===== src/rtl/sm3_pad_core_pw.sv =====
// SM3 message padder: forwards message beats, then appends 0x80, zero fill and
// the 64-bit big-endian bit length, emitting 512-bit blocks on a 32/64-bit bus.
module sm3_pad_core_pw #(
    parameter int INPT_DW   = 32,
    parameter int BYTE_W    = INPT_DW / 8,
    parameter int BLK_BEATS = 512 / INPT_DW,
    parameter int LEN_BEATS = 64 / INPT_DW
) (
    input  logic               clk,
    input  logic               rst_n,
    input  logic [INPT_DW-1:0] msg_inpt_d,
    input  logic [BYTE_W-1:0]  msg_inpt_vld_byte,
    input  logic               msg_inpt_vld,
    input  logic               msg_inpt_lst,
    output logic               msg_inpt_rdy,
    input  logic               pad_otpt_ena,
    output logic [INPT_DW-1:0] pad_otpt_d,
    output logic               pad_otpt_vld,
    output logic               pad_otpt_blk_lst,
    output logic               pad_otpt_lst
);

    localparam int CNT_W = $clog2(BLK_BEATS);
    localparam int POP_W = $clog2(BYTE_W + 1);
    localparam logic [CNT_W-1:0] LEN_IDX  = CNT_W'(BLK_BEATS - LEN_BEATS);
    localparam logic [CNT_W-1:0] LAST_IDX = CNT_W'(BLK_BEATS - 1);
    localparam logic [INPT_DW-1:0] MARK_BEAT = {8'h80, {(INPT_DW - 8){1'b0}}};

    typedef enum logic [2:0] {
        IDLE    = 3'd0,
        DATA    = 3'd1,
        PAD_10  = 3'd2,
        PAD_00  = 3'd3,
        PAD_LEN = 3'd4
    } state_t;

    state_t             state_reg;
    logic [CNT_W-1:0]   beat_cnt_reg;
    logic [60:0]        byte_cnt_reg;
    logic [63:0]        len_shift_reg;
    logic               run_reg;

    logic               advance;
    logic               accept;
    logic               emit;
    logic [POP_W-1:0]   byte_pop;
    logic [60:0]        byte_cnt_next;
    logic [CNT_W-1:0]   beat_idx_next;
    state_t             pad_route;
    logic [INPT_DW-1:0] tail_d;

    // run_reg keeps ready low while reset is held and for the first edge after
    assign advance       = pad_otpt_ena | ~pad_otpt_vld;
    assign msg_inpt_rdy  = run_reg && ((state_reg == IDLE) || (state_reg == DATA)) && advance;
    assign accept        = msg_inpt_vld && msg_inpt_rdy;
    assign emit          = accept || (state_reg == PAD_10) || (state_reg == PAD_00)
                           || (state_reg == PAD_LEN);
    assign beat_idx_next = beat_cnt_reg + CNT_W'(1);
    assign pad_route     = (beat_idx_next == LEN_IDX) ? PAD_LEN : PAD_00;
    assign byte_cnt_next = byte_cnt_reg + 61'(byte_pop);

    always_comb begin
        byte_pop = '0;
        for (int i = 0; i < BYTE_W; i++) begin
            byte_pop = byte_pop + POP_W'(msg_inpt_vld_byte[i]);
        end
    end

    // Final partial beat: keep valid bytes, 0x80 in the first empty lane, zeros after
    genvar gi;
    generate
        for (gi = 0; gi < BYTE_W; gi++) begin : g_lane
            localparam int HI = INPT_DW - 1 - 8 * gi;
            logic lane_vld;
            logic lane_mark;
            assign lane_vld = msg_inpt_vld_byte[BYTE_W-1-gi];
            if (gi == 0) begin : g_head
                assign lane_mark = 1'b1;
            end else begin : g_body
                assign lane_mark = msg_inpt_vld_byte[BYTE_W-gi];
            end
            assign tail_d[HI -: 8] = lane_vld  ? msg_inpt_d[HI -: 8] :
                                     lane_mark ? 8'h80 : 8'h00;
        end
    endgenerate

    always_ff @(posedge clk or negedge rst_n) begin
        if (!rst_n) begin
            state_reg        <= IDLE;
            beat_cnt_reg     <= '0;
            byte_cnt_reg     <= '0;
            len_shift_reg    <= '0;
            run_reg          <= 1'b0;
            pad_otpt_d       <= '0;
            pad_otpt_vld     <= 1'b0;
            pad_otpt_blk_lst <= 1'b0;
            pad_otpt_lst     <= 1'b0;
        end else begin
            run_reg <= 1'b1;
            if (advance) begin
                if (emit) begin
                    pad_otpt_vld     <= 1'b1;
                    pad_otpt_blk_lst <= (beat_cnt_reg == LAST_IDX);
                    pad_otpt_lst     <= 1'b0;
                    beat_cnt_reg     <= beat_idx_next;
                end else begin
                    pad_otpt_vld     <= 1'b0;
                    pad_otpt_blk_lst <= 1'b0;
                    pad_otpt_lst     <= 1'b0;
                end
                case (state_reg)
                    IDLE, DATA: begin
                        if (accept) begin
                            byte_cnt_reg <= byte_cnt_next;
                            if (!msg_inpt_lst) begin
                                pad_otpt_d <= msg_inpt_d;
                                state_reg  <= DATA;
                            end else begin
                                // Length is frozen here; the counter itself clears on return to IDLE
                                len_shift_reg <= {byte_cnt_next, 3'b000};
                                if (&msg_inpt_vld_byte) begin
                                    pad_otpt_d <= msg_inpt_d;
                                    state_reg  <= PAD_10;
                                end else begin
                                    pad_otpt_d <= tail_d;
                                    state_reg  <= pad_route;
                                end
                            end
                        end
                    end
                    PAD_10: begin
                        pad_otpt_d <= MARK_BEAT;
                        state_reg  <= pad_route;
                    end
                    PAD_00: begin
                        pad_otpt_d <= '0;
                        state_reg  <= pad_route;
                    end
                    PAD_LEN: begin
                        pad_otpt_d    <= len_shift_reg[63 -: INPT_DW];
                        len_shift_reg <= len_shift_reg << INPT_DW;
                        if (beat_cnt_reg == LAST_IDX) begin
                            pad_otpt_lst <= 1'b1;
                            byte_cnt_reg <= '0;
                            state_reg    <= IDLE;
                        end
                    end
                    default: state_reg <= IDLE;
                endcase
            end
        end
    end

endmodule


===== config.mk =====
export PLATFORM = asap7
export DESIGN_NAME = sm3_pad_core_pw
export DESIGN_NICKNAME = d
export VERILOG_FILES = /design/src/rtl/sm3_pad_core_pw.sv
export SDC_FILE = /design/constraint.sdc
export NUM_CORES = 1
export LEC_CHECK = 0
export ABC_AREA = 1
export CORE_UTILIZATION = 40
export CORNER = BC
export DETAILED_ROUTE_END_ITERATION = 8
export DONT_BUFFER_PORTS = 1
export SYNTH_ARGS = -nofsm -noshare
export SYNTH_HDL_FRONTEND = slang
export SYNTH_SLANG_ARGS = --single-unit

===== constraint.sdc =====
# times in ps, capacitances in fF
create_clock -name clk -period 440 [get_ports clk]
set_clock_uncertainty 5 [all_clocks]
set_input_delay 88 -clock clk [delete_from_list [all_inputs] [get_ports clk]]
set_output_delay 88 -clock clk [all_outputs]
set_load 2 [all_outputs]

===== asap7_excerpts/config.mk =====
# From asap7/config.mk (excerpt)
# The design's config.mk overrides what is set with ?=.
export DONT_USE_CELLS          = *x1p*_ASAP7* *xp*_ASAP7*
export DONT_USE_CELLS          += SDF* ICG*
export IO_PLACER_H             ?= M4
export IO_PLACER_V             ?= M5
export PLACE_DENSITY ?= 0.60
export MIN_ROUTING_LAYER       ?= M2
export MIN_CLK_ROUTING_LAYER   ?= M4
export MAX_ROUTING_LAYER       ?= M7

===== asap7_excerpts/tech.lef =====
# From asap7/lef/asap7_tech_1x_201209.lef (excerpt)
LAYER M2
  TYPE ROUTING ;
  DIRECTION HORIZONTAL ;
  WIDTH 0.018 ;
  PITCH 0.045 0.036 ;
END M2
LAYER M3
  TYPE ROUTING ;
  DIRECTION VERTICAL ;
  PITCH 0.036 ;
  WIDTH 0.018 ;
END M3
LAYER M4
  TYPE ROUTING ;
  DIRECTION HORIZONTAL ;
  PITCH 0.048 ;
  WIDTH 0.024 ;
END M4
LAYER M5
  TYPE ROUTING ;
  DIRECTION VERTICAL ;
  PITCH 0.048 ;
  WIDTH 0.024 ;
END M5
LAYER M6
  TYPE ROUTING ;
  DIRECTION HORIZONTAL ;
  PITCH 0.064 ;
  WIDTH 0.032 ;
END M6
LAYER M7
  TYPE ROUTING ;
  DIRECTION VERTICAL ;
  PITCH 0.064 ;
  WIDTH 0.032 ;
  TYPE ROUTING ;
  DIRECTION VERTICAL ;
END M7
# From asap7/lef/asap7sc7p5t_28_R_1x_220121a.lef (excerpt)
SITE asap7sc7p5t
  CLASS CORE ;
  SIZE 0.054 BY 0.270 ;
END asap7sc7p5t

===== asap7_excerpts/setRC.tcl =====
# From asap7/setRC.tcl (excerpt)
# Resistance in kohm and capacitance in fF, per um of wire. Final timing uses extracted values instead.
set_layer_rc -layer M2 -resistance 4.62311E-02 -capacitance 1.84542E-01
set_layer_rc -layer M3 -resistance 3.63251E-02 -capacitance 1.53955E-01
set_layer_rc -layer M4 -resistance 2.03083E-02 -capacitance 1.89434E-01
set_layer_rc -layer M5 -resistance 1.93005E-02 -capacitance 1.71593E-01
set_layer_rc -layer M6 -resistance 1.18619E-02 -capacitance 1.76146E-01
set_layer_rc -layer M7 -resistance 1.25311E-02 -capacitance 1.47030E-01
set_wire_rc -signal -resistance 3.23151E-02 -capacitance 1.73323E-01
set_wire_rc -clock -resistance 5.13971E-02 -capacitance 1.44549E-01

===== asap7_excerpts/cells.lib =====
/* Excerpt of the cell library that the flow read, with its values unchanged. It holds, for a
   selection of cell families, the type with the most instances after synthesis of run 1. It also
   covers part of the worst setup path after synthesis of run 1. Some of that path's arcs have their
   delay table, with only the index points near the path's slews and loads. Of an arc's conditions,
   only those that set its delay on the path are kept. Units and nominal conditions, the same in
   each file, are given once. Everything else is left out. */
/* asap7/lib/NLDM/asap7sc7p5t_AO_RVT_FF_nldm_211120.lib.gz */
library (asap7sc7p5t_AO_RVT_FF_nldm_211120) {
  delay_model : table_lookup;
  capacitive_load_unit (1,ff);
  leakage_power_unit : "1pW";
  time_unit : "1ps";
  voltage_unit : "1V";
  input_threshold_pct_fall : 50;
  input_threshold_pct_rise : 50;
  nom_temperature : 0;
  nom_voltage : 0.77;
  output_threshold_pct_fall : 50;
  output_threshold_pct_rise : 50;
  slew_lower_threshold_pct_fall : 10;
  slew_lower_threshold_pct_rise : 10;
  slew_upper_threshold_pct_fall : 90;
  slew_upper_threshold_pct_rise : 90;
  operating_conditions (PVT_0P77V_0C) {
    process : 1;
    temperature : 0;
    voltage : 0.77;
  }
  lu_table_template (delay_template_7x7_x1) {
    variable_1 : input_net_transition;
    variable_2 : total_output_net_capacitance;
  }
  cell (AO21x1_ASAP7_75t_R) {
    area : 0.08748;
    leakage_power () {
      value : 82.0151;
    }
    pin (Y) {
      direction : output;
      function : "(A1 * A2) + (B)";
    }
    pin (A1) {
      direction : input;
      capacitance : 0.620008;
      rise_capacitance : 0.620008;
      fall_capacitance : 0.611597;
    }
    pin (A2) {
      direction : input;
      capacitance : 0.634173;
      rise_capacitance : 0.634173;
      fall_capacitance : 0.634001;
    }
    pin (B) {
      direction : input;
      capacitance : 0.634463;
      rise_capacitance : 0.626818;
      fall_capacitance : 0.634463;
    }
  }
  cell (AOI21x1_ASAP7_75t_R) {
    area : 0.11664;
    pin (Y) {
      direction : output;
      function : "(!A1 * !B) + (!A2 * !B)";
      timing () {
        related_pin : "A2";
        timing_sense : negative_unate;
        timing_type : combinational;
        cell_rise (delay_template_7x7_x1) {
          index_1 ("10, 20");
          index_2 ("0.36, 0.72");
          values ( \
            "7.76555, 8.77546", \
            "9.39493, 10.5845" \
          );
        }
      }
    }
    pin (A1) {
      direction : input;
      capacitance : 1.23979;
      rise_capacitance : 1.22328;
      fall_capacitance : 1.23979;
    }
    pin (A2) {
      direction : input;
      capacitance : 1.08977;
      rise_capacitance : 1.08884;
      fall_capacitance : 1.08977;
    }
    pin (B) {
      direction : input;
      capacitance : 1.24162;
      rise_capacitance : 1.24162;
      fall_capacitance : 1.23913;
    }
  }
}
/* asap7/lib/NLDM/asap7sc7p5t_INVBUF_RVT_FF_nldm_220122.lib.gz */
library (asap7sc7p5t_INVBUF_RVT_FF_nldm_211120) {
  lu_table_template (delay_template_7x7_x1) {
    variable_1 : input_net_transition;
    variable_2 : total_output_net_capacitance;
  }
  cell (INVx1_ASAP7_75t_R) {
    area : 0.04374;
    leakage_power () {
      value : 32.6162;
    }
    pin (Y) {
      direction : output;
      function : "!A";
      timing () {
        related_pin : "A";
        timing_sense : negative_unate;
        timing_type : combinational;
        cell_fall (delay_template_7x7_x1) {
          index_1 ("5, 10, 20, 40, 80");
          index_2 ("0.72, 1.44, 2.88, 5.76, 11.52");
          values ( \
            "4.69356, 6.37879, 9.72935, 16.3992, 29.7051", \
            "5.91043, 7.93671, 11.3697, 17.9746, 31.2557", \
            "7.4414, 10.1602, 14.3589, 21.2492, 34.4354", \
            "9.35102, 13.0167, 18.6943, 27.2499, 40.9069", \
            "11.6061, 16.525, 24.021, 35.6269, 53.035" \
          );
        }
      }
    }
    pin (A) {
      direction : input;
      capacitance : 0.683716;
      rise_capacitance : 0.683678;
      fall_capacitance : 0.683716;
    }
  }
}
/* asap7/lib/NLDM/asap7sc7p5t_SIMPLE_RVT_FF_nldm_211120.lib.gz */
library (asap7sc7p5t_SIMPLE_RVT_FF_nldm_250407) {
  lu_table_template (delay_template_7x7) {
    variable_1 : input_net_transition;
    variable_2 : total_output_net_capacitance;
  }
  cell (FAx1_ASAP7_75t_R) {
    area : 0.20412;
    pin (CON) {
      direction : output;
      function : "(!A * !B) + (!A * !CI) + (!B * !CI)";
      timing () {
        related_pin : "CI";
        timing_sense : negative_unate;
        timing_type : combinational;
        when : "(!A * B)";
        cell_rise (delay_template_7x7) {
          index_1 ("10, 20, 40, 80");
          index_2 ("1.44, 2.88");
          values ( \
            "18.8075, 26.4331", \
            "21.8717, 29.5052", \
            "27.7676, 35.8551", \
            "36.0523, 46.5197" \
          );
        }
      }
    }
    pin (SN) {
      direction : output;
      function : "(A * B * !CI) + (A * !B * CI) + (!A * B * CI) + (!A * !B * !CI)";
    }
    pin (A) {
      direction : input;
      capacitance : 2.04328;
      rise_capacitance : 2.04328;
      fall_capacitance : 2.0414;
    }
    pin (B) {
      direction : input;
      capacitance : 2.24198;
      rise_capacitance : 2.23871;
      fall_capacitance : 2.24198;
    }
    pin (CI) {
      direction : input;
      capacitance : 1.65129;
      rise_capacitance : 1.64904;
      fall_capacitance : 1.65129;
    }
  }
  cell (NAND2x1_ASAP7_75t_R) {
    area : 0.08748;
    pin (Y) {
      direction : output;
      function : "(!A) + (!B)";
      timing () {
        related_pin : "A";
        timing_sense : negative_unate;
        timing_type : combinational;
        cell_rise (delay_template_7x7) {
          index_1 ("10, 20, 40, 80");
          index_2 ("0.72, 1.44, 2.88, 5.76");
          values ( \
            "9.39398, 11.4082, 15.3268, 23.0008", \
            "12.2943, 14.6909, 18.764, 26.4519", \
            "16.4925, 19.5726, 24.8797, 33.49", \
            "22.6271, 26.6672, 33.6571, 44.9163" \
          );
        }
      }
      timing () {
        related_pin : "B";
        timing_sense : negative_unate;
        timing_type : combinational;
        cell_fall (delay_template_7x7) {
          index_1 ("5, 10");
          index_2 ("1.44, 2.88");
          values ( \
            "6.60964, 9.56679", \
            "8.04685, 11.0664" \
          );
        }
      }
    }
    pin (A) {
      direction : input;
      capacitance : 1.07898;
      rise_capacitance : 1.07898;
      fall_capacitance : 1.04531;
    }
    pin (B) {
      direction : input;
      capacitance : 1.08055;
      rise_capacitance : 1.07894;
      fall_capacitance : 1.08055;
    }
  }
  cell (NOR2x1_ASAP7_75t_R) {
    area : 0.08748;
    cell_leakage_power : 45.8729;
    leakage_power () {
      value : 45.8729;
    }
    pin (Y) {
      direction : output;
      function : "(!A * !B)";
      timing () {
        related_pin : "B";
        timing_sense : negative_unate;
        timing_type : combinational;
        cell_fall (delay_template_7x7) {
          index_1 ("20, 40");
          index_2 ("2.88, 5.76");
          values ( \
            "15.6103, 22.5113", \
            "20.0074, 28.5541" \
          );
        }
      }
    }
    pin (A) {
      direction : input;
      capacitance : 1.08944;
      rise_capacitance : 1.05275;
      fall_capacitance : 1.08944;
    }
    pin (B) {
      direction : input;
      capacitance : 1.10419;
      rise_capacitance : 1.10419;
      fall_capacitance : 1.10223;
    }
  }
  cell (XOR2x2_ASAP7_75t_R) {
    area : 0.16038;
    pin (Y) {
      direction : output;
      function : "(A * !B) + (!A * B)";
      timing () {
        related_pin : "A";
        timing_sense : non_unate;
        timing_type : combinational;
        cell_rise (delay_template_7x7) {
          index_1 ("10, 20, 40, 80");
          index_2 ("1.44, 2.88, 5.76");
          values ( \
            "24.9618, 27.5928, 32.0635", \
            "27.5547, 30.1879, 34.6614", \
            "31.3886, 34.001, 38.463", \
            "37.0121, 39.6316, 44.0942" \
          );
        }
      }
    }
    pin (A) {
      direction : input;
      capacitance : 0.995826;
      rise_capacitance : 0.918719;
      fall_capacitance : 0.995826;
    }
    pin (B) {
      direction : input;
      capacitance : 1.08174;
      rise_capacitance : 1.08174;
      fall_capacitance : 1.0752;
    }
  }
}
/* asap7/lib/NLDM/asap7sc7p5t_SEQ_RVT_FF_nldm_220123.lib */
library (asap7sc7p5t_SEQ_RVT_FF_nldm_220123) {
  cell (DFFASRHQNx1_ASAP7_75t_R) {
    area : 0.37908;
    leakage_power () {
      value : 190.671;
    }
    pin (QN) {
      direction : output;
      function : "IQN";
    }
    pin (CLK) {
      direction : input;
      capacitance : 0.503152;
      rise_capacitance : 0.503152;
      fall_capacitance : 0.502958;
    }
    pin (D) {
      direction : input;
      capacitance : 0.623429;
      rise_capacitance : 0.623429;
      fall_capacitance : 0.620511;
    }
    pin (RESETN) {
      direction : input;
      capacitance : 0.802909;
      rise_capacitance : 0.802909;
      fall_capacitance : 0.800303;
    }
    pin (SETN) {
      direction : input;
      capacitance : 1.16446;
      rise_capacitance : 1.16211;
      fall_capacitance : 1.16446;
    }
    ff (IQN,IQNN) {
      clear : "!SETN";
      clocked_on : "CLK";
      next_state : "!D";
      preset : "!RESETN";
    }
  }
}

* Use of the excerpt's cells after synthesis of run 1
Instances and area:
- NOR2x1 | number 176, area 15.396 sq um
- DFFASRHQNx1 | number 165, area 62.548 sq um
- INVx1 | number 143, area 6.255 sq um
- AO21x1 | number 108, area 9.448 sq um
- NAND2x1 | number 106, area 9.273 sq um
- AOI21x1 | number 100, area 11.664 sq um
- XOR2x2 | number 9, area 1.443 sq um
- FAx1 | number 3, area 0.612 sq um
- other types (28) | number 341, area 35.211 sq um
- total | number 1151, area 151.851 sq um

* Worst setup path after synthesis of run 1, arc by arc
Ideal clock, no wire load.
Start of the path: path type input to register, input arrival 88.0 ps
Arc by arc:
- INVx1 | timing arc A to Y, edge in and out rise to fall, input transition 0.0 ps, fanout 3, load 3.94 fF, arc delay 10.6 ps
- FAx1 | timing arc B to CON, edge in and out fall to rise, input transition 20.1 ps, fanout 3, load 4.16 fF, arc delay 37.4 ps
- FAx1 | timing arc CON to SN, edge in and out rise to fall, input transition 62.4 ps, fanout 1, load 1.65 fF, arc delay 21.6 ps
- FAx1 | timing arc CI to CON, edge in and out fall to rise, input transition 32.6 ps, fanout 2, load 1.76 fF, arc delay 27.3 ps
- INVx1 | timing arc A to Y, edge in and out rise to fall, input transition 39.7 ps, fanout 2, load 2.73 fF, arc delay 18.0 ps
- FAx1 | timing arc CI to CON, edge in and out fall to rise, input transition 22.3 ps, fanout 2, load 1.77 fF, arc delay 24.3 ps
- INVx1 | timing arc A to Y, edge in and out rise to fall, input transition 42.8 ps, fanout 1, load 1.05 fF, arc delay 11.2 ps
- NAND2x1 | timing arc A to Y, edge in and out fall to rise, input transition 14.2 ps, fanout 3, load 2.44 fF, arc delay 15.5 ps
- NOR2x1 | timing arc B to Y, edge in and out rise to fall, input transition 20.7 ps, fanout 3, load 3.10 fF, arc delay 16.3 ps
- NAND2x1 | timing arc B to Y, edge in and out fall to rise, input transition 20.0 ps, fanout 1, load 1.05 fF, arc delay 11.3 ps
- NOR2x1 | timing arc A to Y, edge in and out rise to fall, input transition 14.4 ps, fanout 6, load 6.39 fF, arc delay 23.4 ps
- NAND2x1 | timing arc A to Y, edge in and out fall to rise, input transition 36.2 ps, fanout 3, load 3.10 fF, arc delay 24.4 ps
- XOR2x2 | timing arc A to Y, edge in and out rise to rise, input transition 29.2 ps, fanout 1, load 1.08 fF, arc delay 28.7 ps
- NAND2x1 | timing arc B to Y, edge in and out rise to fall, input transition 8.4 ps, fanout 2, load 2.18 fF, arc delay 9.1 ps
- AOI21x1 | timing arc A2 to Y, edge in and out fall to rise, input transition 16.9 ps, fanout 1, load 0.62 fF, arc delay 9.7 ps
End of the path: data arrival time 376.8 ps, data required time 419.9 ps, path slack 43.1 ps

==> results.sh, run 1 <==
export IMPL_total_leakage_power_nw=79.4
export IMPL_detail_route_wirelength_um=3560
export IMPL_commonest_cells_in_the_synthesized_netlist="NOR2x1_ASAP7_75t_R (176), DFFASRHQNx1_ASAP7_75t_R (165), INVx1_ASAP7_75t_R (143), AO21x1_ASAP7_75t_R (108), NAND2x1_ASAP7_75t_R (106)"
export IMPL_detail_route_vias_per_cell=7.24
export IMPL_post_synth_cell_area_avg_um2=0.132
export IMPL_max_slew_margin_pct=-24.8
export IMPL_fin_util_pct=44.3
export IMPL_floorplan_initialDensity_pct=40.7
export IMPL_reg2reg_from="state_reg[1]"
export IMPL_unrepaired_setup_endpoints_after_global_routing="no"
export IMPL_synth_area_um2=152
export IMPL_number_of_global_route_vias_before_repair=9339
export IMPL_library_cell_with_the_largest_summed_area_after_synthesis="DFFASRHQNx1_ASAP7_75t_R"
export IMPL_drt_first_iter_violations=255
export IMPL_path_class="reg2reg"
export IMPL_antenna_diode_count=0
export IMPL_netlist_cell_type_count=36
export IMPL_finalWorstPathRequiredPeriod_ps=377
export IMPL_yosysWarningCount=1
export IMPL_min_path_type="in2async"
export IMPL_tritoncts_num_sinks=165
export IMPL_synth_most_common_cell="NOR2x1_ASAP7_75t_R"
export IMPL_violations="max-slew violations"
export IMPL_worst_r2r_path_depth=8
export IMPL_area_added_between_synthesis_and_finish_pct=8.82
export IMPL_rows=71
export IMPL_critPathSlowestCell="DFFASRHQNx1_ASAP7_75t_R"
export IMPL_grt_overflow=0
export IMPL_hpwlAfterDp_um=2560
export IMPL_detail_route_first_pass_iterations=4
export IMPL_grt_max_degree=163
export IMPL_cts_repair_resize_count=0
export IMPL_synth_seq_cells=165
export IMPL_synth_ff_type="DFFASRHQNx1_ASAP7_75t_R"
export IMPL_multi_input_area_um2=78.4
export IMPL_post_synth_top_area_fraction_pct=41.2
export IMPL_max_clock_buf_depth=2
export IMPL_globalplace_congestion=0.574
export IMPL_floorplan_die_area_um2=462
export IMPL_highest_fanout_seen_on_the_critical_path=67
export IMPL_syn_instance_count=1151
export IMPL_sequential_element_share_of_the_synthesized_area_pct=41.2
export IMPL_drv_slew=45
export IMPL_r2r_setup_slack_ps=63
export IMPL_first_pass_grt_wire_length_um=5360
export IMPL_tcrit_tclk_final_pct=85.8
export IMPL_fin_setup_tns_ps=0
export IMPL_drc_markers=0
export IMPL_boundaryPins=77
export IMPL_clock_tree_from_tritoncts="done"
export IMPL_critPathRequiredTime_ps=493
export IMPL_worstMarginPinSlew_ps=399
export IMPL_power_density_nw_per_um2=21000
export IMPL_max_freq_ghz=2.65
export IMPL_clock_root_buffer="BUFx4_ASAP7_75t_R"
export IMPL_cts_buffers_inserted=17
export IMPL_final_area_um2=165
export IMPL_finalSetupViolCount=0
export IMPL_number_of_nets_in_the_layout=1337
export IMPL_grt_usage_pct=9.45
export IMPL_die_height_um=21.5
export IMPL_ant_nets=0
export IMPL_crit_chain="AND2x2 > NAND2x2 > INVx2 > AO21x1 > NAND2x2 > BUFx6f > NOR2x1 > AO21x1"
export IMPL_die_width_um=21.5
export IMPL_detail_route_wl_per_cell_um=2.46
export IMPL_cts_clk_slew_worst_paths_ps=14
export IMPL_ctsHtreeMaxLevel=4
export IMPL_place_worst_setup_slack_ps=20.9
export IMPL_layout_filler_cells=1927
export IMPL_final_critical_path_setup_slack_ps=62.6
export IMPL_power_consumption_w=0.00347
export IMPL_run_status="finished, violations left"
export IMPL_timing_critical_path_from_type="flip-flop"
export IMPL_timing_critical_path_arrival_ps=430
export IMPL_max_cap_violations=0
export IMPL_setup_worst_path_end_class="flip-flop"
export IMPL_placeableCoreArea_um2=373
export IMPL_crit_path_max_incr_delay_ps=57
export IMPL_seq_area_um2=62.5
export IMPL_vias=10500
export IMPL_buffer_ports_inserted=0
export IMPL_clk_insertion_delay_late_ps=66
export IMPL_synth_area_top_cells="DFFASRHQNx1_ASAP7_75t_R (41%), NOR2x1_ASAP7_75t_R (10%), AOI21x1_ASAP7_75t_R (7.7%), AO21x1_ASAP7_75t_R (6.2%), NAND2x1_ASAP7_75t_R (6.1%)"
export IMPL_drive_above_1_share_pct=14.5
export IMPL_asyncSetResetFlopFracSynth_pct=100
export IMPL_ir_worst_vdd_mv=9.83
export IMPL_post_dp_cell_area_um2=160
export IMPL_worstReg2RegEnd="byte_cnt_reg[20]"
export IMPL_final_number_of_hold_violating_endpoints=0
-- how the worst max path moves through the flow --
| stage | end | startpoint | slack (ps) |
|---|---|---|---|
| floorplan | byte_cnt_reg[36] | msg_inpt_vld_byte[1] | 43 |
| global placement | byte_cnt_reg[42] | msg_inpt_vld_byte[1] | 26 |
| detailed placement | byte_cnt_reg[42] | msg_inpt_vld_byte[3] | 21 |
| CTS | byte_cnt_reg[57] | state_reg[1] | 72 |
| global route | byte_cnt_reg[23] | state_reg[1] | 67 |
| finish | byte_cnt_reg[20] | state_reg[1] | 63 |
-- metal layers --
| metal | GRT usage (%) | vias to the layer above | wire length (µm) |
|---|---|---|---|
| M7 | 0 | - | 0 |
| M6 | 0 | 0 | 0 |
| M5 | 1.84 | 0 | 80 |
| M4 | 2.47 | 65 | 296 |
| M3 | 18.6 | 485 | 1730 |
| M2 | 23.4 | 6066 | 1460 |
| M1 | - | 3861 | - |
-- report_power, final --
| part | internal, W | total [W] | switching, W |
|---|---|---|---|
| clock network | 0.000295 | 0.000516 | 0.000221 |
| registers | 0.000874 | 0.00110 | 0.000227 |
| logic | 0.000728 | 0.00185 | 0.00113 |
| total | 0.00190 | 0.00347 | 0.00158 |
-- final cells by class --
| class | count | share of cell area [%] |
|---|---|---|
| Clock buffer | 26 | 2.81 |
| Timing Repair Buffer | 11 | 0.706 |
| Clock inverter | 6 | 0.291 |
| Sequential cell | 165 | 37.9 |
| Tap cell | 142 | 2.51 |
| Multi-Input combinational cell | 784 | 47.5 |
| Inverter | 148 | 3.97 |
| Tie cell | 166 | 4.39 |
-- placed cells by master (no fill, tap or decap), drive strengths merged --
cell type and count:
AO221 1, XNOR2 1, AO32 29, AND4 14, TIEHI 166, DFFASRHQN 165, OA21 43, AO21 108
AOI21 100, FA 3, NAND3 22, NOR3 3, AND2 76, OR5 1, NOR2 178, INV 154
OAI21 50, OR4 2, MAJ 2, BUF 37, OA22 1, OR2 4, OR3 2, NAND2 108
OAI22 3, XOR2 9, AND3 24
-- worst max-delay path, delay by kind of cell (launching register included) --
kind            cells  cell delay (ps)
compound gates      2               77
buf+inv             2               72
flops               1               57
simple gates        4              103
-- cells by family (layout without fill, tap and decap cells) --
| family | count (synthesis) | after routing | share of synthesized area, % |
|---|---|---|---|
| AOI/OAI and AO/OA | 335 | 335 | 23.3 |
| xor gates and xnor gates | 10 | 10 | 1.06 |
| adders and majority gates | 5 | 5 | 0.576 |
| other | 1 | 166 | 0.0288 |
| buffers and inverters | 201 | 191 | 7.16 |
| and+or+nand+nor | 434 | 434 | 26.6 |
| DFF | 165 | 165 | 41.2 |
-- per-stage QoR --
step / instances / hold slack (ps)
final: 1448 / 13.1
after global routing: 1448 / 6.15
after CTS: 1448 / 0.159
after detailed placement: 1414 / 41.5
after global placement: 1414 / 41.1
after floorplan: 1316 / 40.0
-- timing repair --
| action | CTS | global route |
|---|---|---|
| setup buffers | 0 | 0 |
| hold buffers | 2 | 0 |
| hold endpoints to repair | 4 | 0 |
(Power assumes the default switching activity.)
==> run 2: changes to the inputs <==
--- a/config.mk
+++ b/config.mk
@@ -10,6 +10,7 @@
 export CORNER = BC
 export DETAILED_ROUTE_END_ITERATION = 8
 export DONT_BUFFER_PORTS = 1
+export PLACE_DENSITY_LB_ADDON = 0.3
 export SYNTH_ARGS = -nofsm -noshare
 export SYNTH_HDL_FRONTEND = slang
 export SYNTH_SLANG_ARGS = --single-unit
==> results.sh, run 2 (synthesized netlist as in run 1, its figures left out) <==
export IMPL_run_status="completed"
export IMPL_drc_markers=0
export IMPL_worstReg2RegEnd="len_shift_reg[53]"
export IMPL_cts_repair_resize_count=0
export IMPL_cts_clk_slew_worst_paths_ps=14
export IMPL_placeableCoreArea_um2=373
export IMPL_drive_above_1_share_pct=14.7
export IMPL_floorplan_initialDensity_pct=40.7
export IMPL_route_m3_wl_um=1740
export IMPL_max_clock_buf_depth=2
export IMPL_number_of_nets_in_the_layout=1339
export IMPL_crit_chain="INVx1 > FAx1 > FAx1 > INVx1 > FAx1 > INVx1 > NAND2x1 > NOR2x1 > NAND3x1 > NOR2x1 > AND2x2 > AOI21x1 > OAI21x1 > AOI21x1"
export IMPL_area_added_between_synthesis_and_finish_pct=9.75
export IMPL_number_of_global_route_vias_before_repair=9331
export IMPL_clock_root_buffer="BUFx4_ASAP7_75t_R"
export IMPL_grt_max_degree=160
export IMPL_clk_insertion_delay_late_ps=66
export IMPL_boundaryPins=77
export IMPL_clock_tree_from_tritoncts="done"
export IMPL_crit_path_max_incr_delay_ps=62
export IMPL_wl_m2_um=1350
export IMPL_ir_worst_vdd_mv=7.68
export IMPL_timing_critical_path_from_type="input port"
export IMPL_max_slew_margin_pct=31.0
export IMPL_detail_route_first_pass_iterations=4
export IMPL_min_path_type="in2async"
export IMPL_final_cell_mix="NOR2x1_ASAP7_75t_R (176), TIEHIx1_ASAP7_75t_R (166), DFFASRHQNx1_ASAP7_75t_R (165)"
export IMPL_antenna_diode_count=0
export IMPL_critPathRequiredTime_ps=482
export IMPL_floorplan_die_area_um2=462
export IMPL_final_common_cell="NOR2x1_ASAP7_75t_R"
export IMPL_hpwlAfterDp_um=2530
export IMPL_die_height_um=21.5
export IMPL_detail_route_wirelength_um=3460
export IMPL_globalplace_congestion=0.593
export IMPL_detail_route_vias_per_cell=7.22
export IMPL_worst_r2r_path_depth=8
export IMPL_worstMarginPinSlew_ps=221
export IMPL_hold_buffers=2
export IMPL_fin_setup_tns_ps=0
export IMPL_vias=10500
export IMPL_max_freq_ghz=2.77
export IMPL_final_critical_path_setup_slack_ps=79.2
export IMPL_finalSetupViolCount=0
export IMPL_tritoncts_num_sinks=165
export IMPL_setup_worst_path_end_class="flip-flop"
export IMPL_timing_critical_path_arrival_ps=403
export IMPL_layout_filler_cells=1895
export IMPL_finalWorstPathRequiredPeriod_ps=361
export IMPL_ctsHtreeMaxLevel=4
export IMPL_grt_usage_pct=9.10
export IMPL_r2r_setup_slack_ps=98
export IMPL_cts_buffers_inserted=17
export IMPL_critPathSlowestCell="FAx1_ASAP7_75t_R"
export IMPL_first_pass_grt_wire_length_um=5250
export IMPL_unrepaired_setup_endpoints_after_global_routing="no"
export IMPL_rows=71
export IMPL_tcrit_tclk_final_pct=82.0
export IMPL_power_density_nw_per_um2=20900
export IMPL_routed_wl_m4_um=284
export IMPL_path_class="in2reg"
export IMPL_final_number_of_hold_violating_endpoints=0
export IMPL_post_cts_setup_buffers=0
export IMPL_max_cap_violations=0
export IMPL_drv_slew=0
export IMPL_drt_first_iter_violations=186
export IMPL_detail_route_wl_per_cell_um=2.39
export IMPL_place_worst_setup_slack_ps=15.3
export IMPL_die_width_um=21.5
export IMPL_reg2reg_from="state_reg[1]"
export IMPL_buffer_ports_inserted=0
export IMPL_ant_nets=0
export IMPL_total_leakage_power_nw=80.1
export IMPL_highest_fanout_seen_on_the_critical_path=5
export IMPL_grt_overflow=0
## run 2: cell types whose count changed in the layout (fill, tap and decap cells not counted), sizes merged
| cell | delta |
|---|---|
| CKINVDC | +4 |
| INV | +3 |
| BUF | -5 |
## run 2: worst max path at each step
stage / slack, ps / end / from
2_1_floorplan: 43 / byte_cnt_reg[36] / msg_inpt_vld_byte[1]
3_3_place_gp: 21 / len_shift_reg[45] / msg_inpt_vld_byte[1]
3_5_place_dp: 15 / byte_cnt_reg[42] / msg_inpt_vld_byte[1]
4_1_cts: 78 / byte_cnt_reg[42] / msg_inpt_vld_byte[1]
5_1_grt: 66 / len_shift_reg[45] / msg_inpt_vld_byte[3]
6_report: 79 / byte_cnt_reg[42] / msg_inpt_vld_byte[1]
## run 2: power breakdown
| group | switching, W | total, W | leakage [nW] | internal (W) |
|---|---|---|---|---|
| Combinational | 0.00112 | 0.00187 | 56.3 | 0.000751 |
| Sequential | 0.000226 | 0.00110 | 19.0 | 0.000872 |
| Clock | 0.000249 | 0.000516 | 4.68 | 0.000268 |
## run 2: cell type report
class | instances | area (µm²) | area share [%]
clock inverters | 13 | 2.13 | 1.28
repair buffers | 13 | 1.74 | 1.04
multi-input cells | 784 | 78.4 | 47.1
flip-flops and latches | 165 | 62.5 | 37.5
tie cells | 166 | 7.26 | 4.36
clock buffers | 19 | 3.83 | 2.30
inverters | 148 | 6.56 | 3.94
well taps | 142 | 4.14 | 2.48
## run 2: routing by layer
metal | vias up | track usage, % | share of wire, %
M7 | - | 0 | 0
M6 | 0 | 0 | 0
M5 | 0 | 1.87 | 2.6
M4 | 70 | 1.89 | 8.2
M3 | 571 | 18.9 | 50
M2 | 5963 | 21.7 | 39
M1 | 3865 | - | -
## run 2: stage by stage
stage	hold WS (ps)	instance area, µm²	utilization, %	total power (W)	cells
finish	10.2	167	44.7	0.00349	1450
global route	3.55	167	44.7	0.00361	1450
CTS	1.42	167	44.7	0.00348	1449
detailed placement	41.7	160	43.1	0.00296	1415
global placement	41.0	160	43.1	0.00295	1415
floorplan	40.0	159	-	0.00277	1316
## run 2: critical path, delay by kind of cell
kind	cells	cell delay (ps)
fa+ha+maj	3	120
simple gates	5	107
buf+inv	3	42
compound gates	3	40
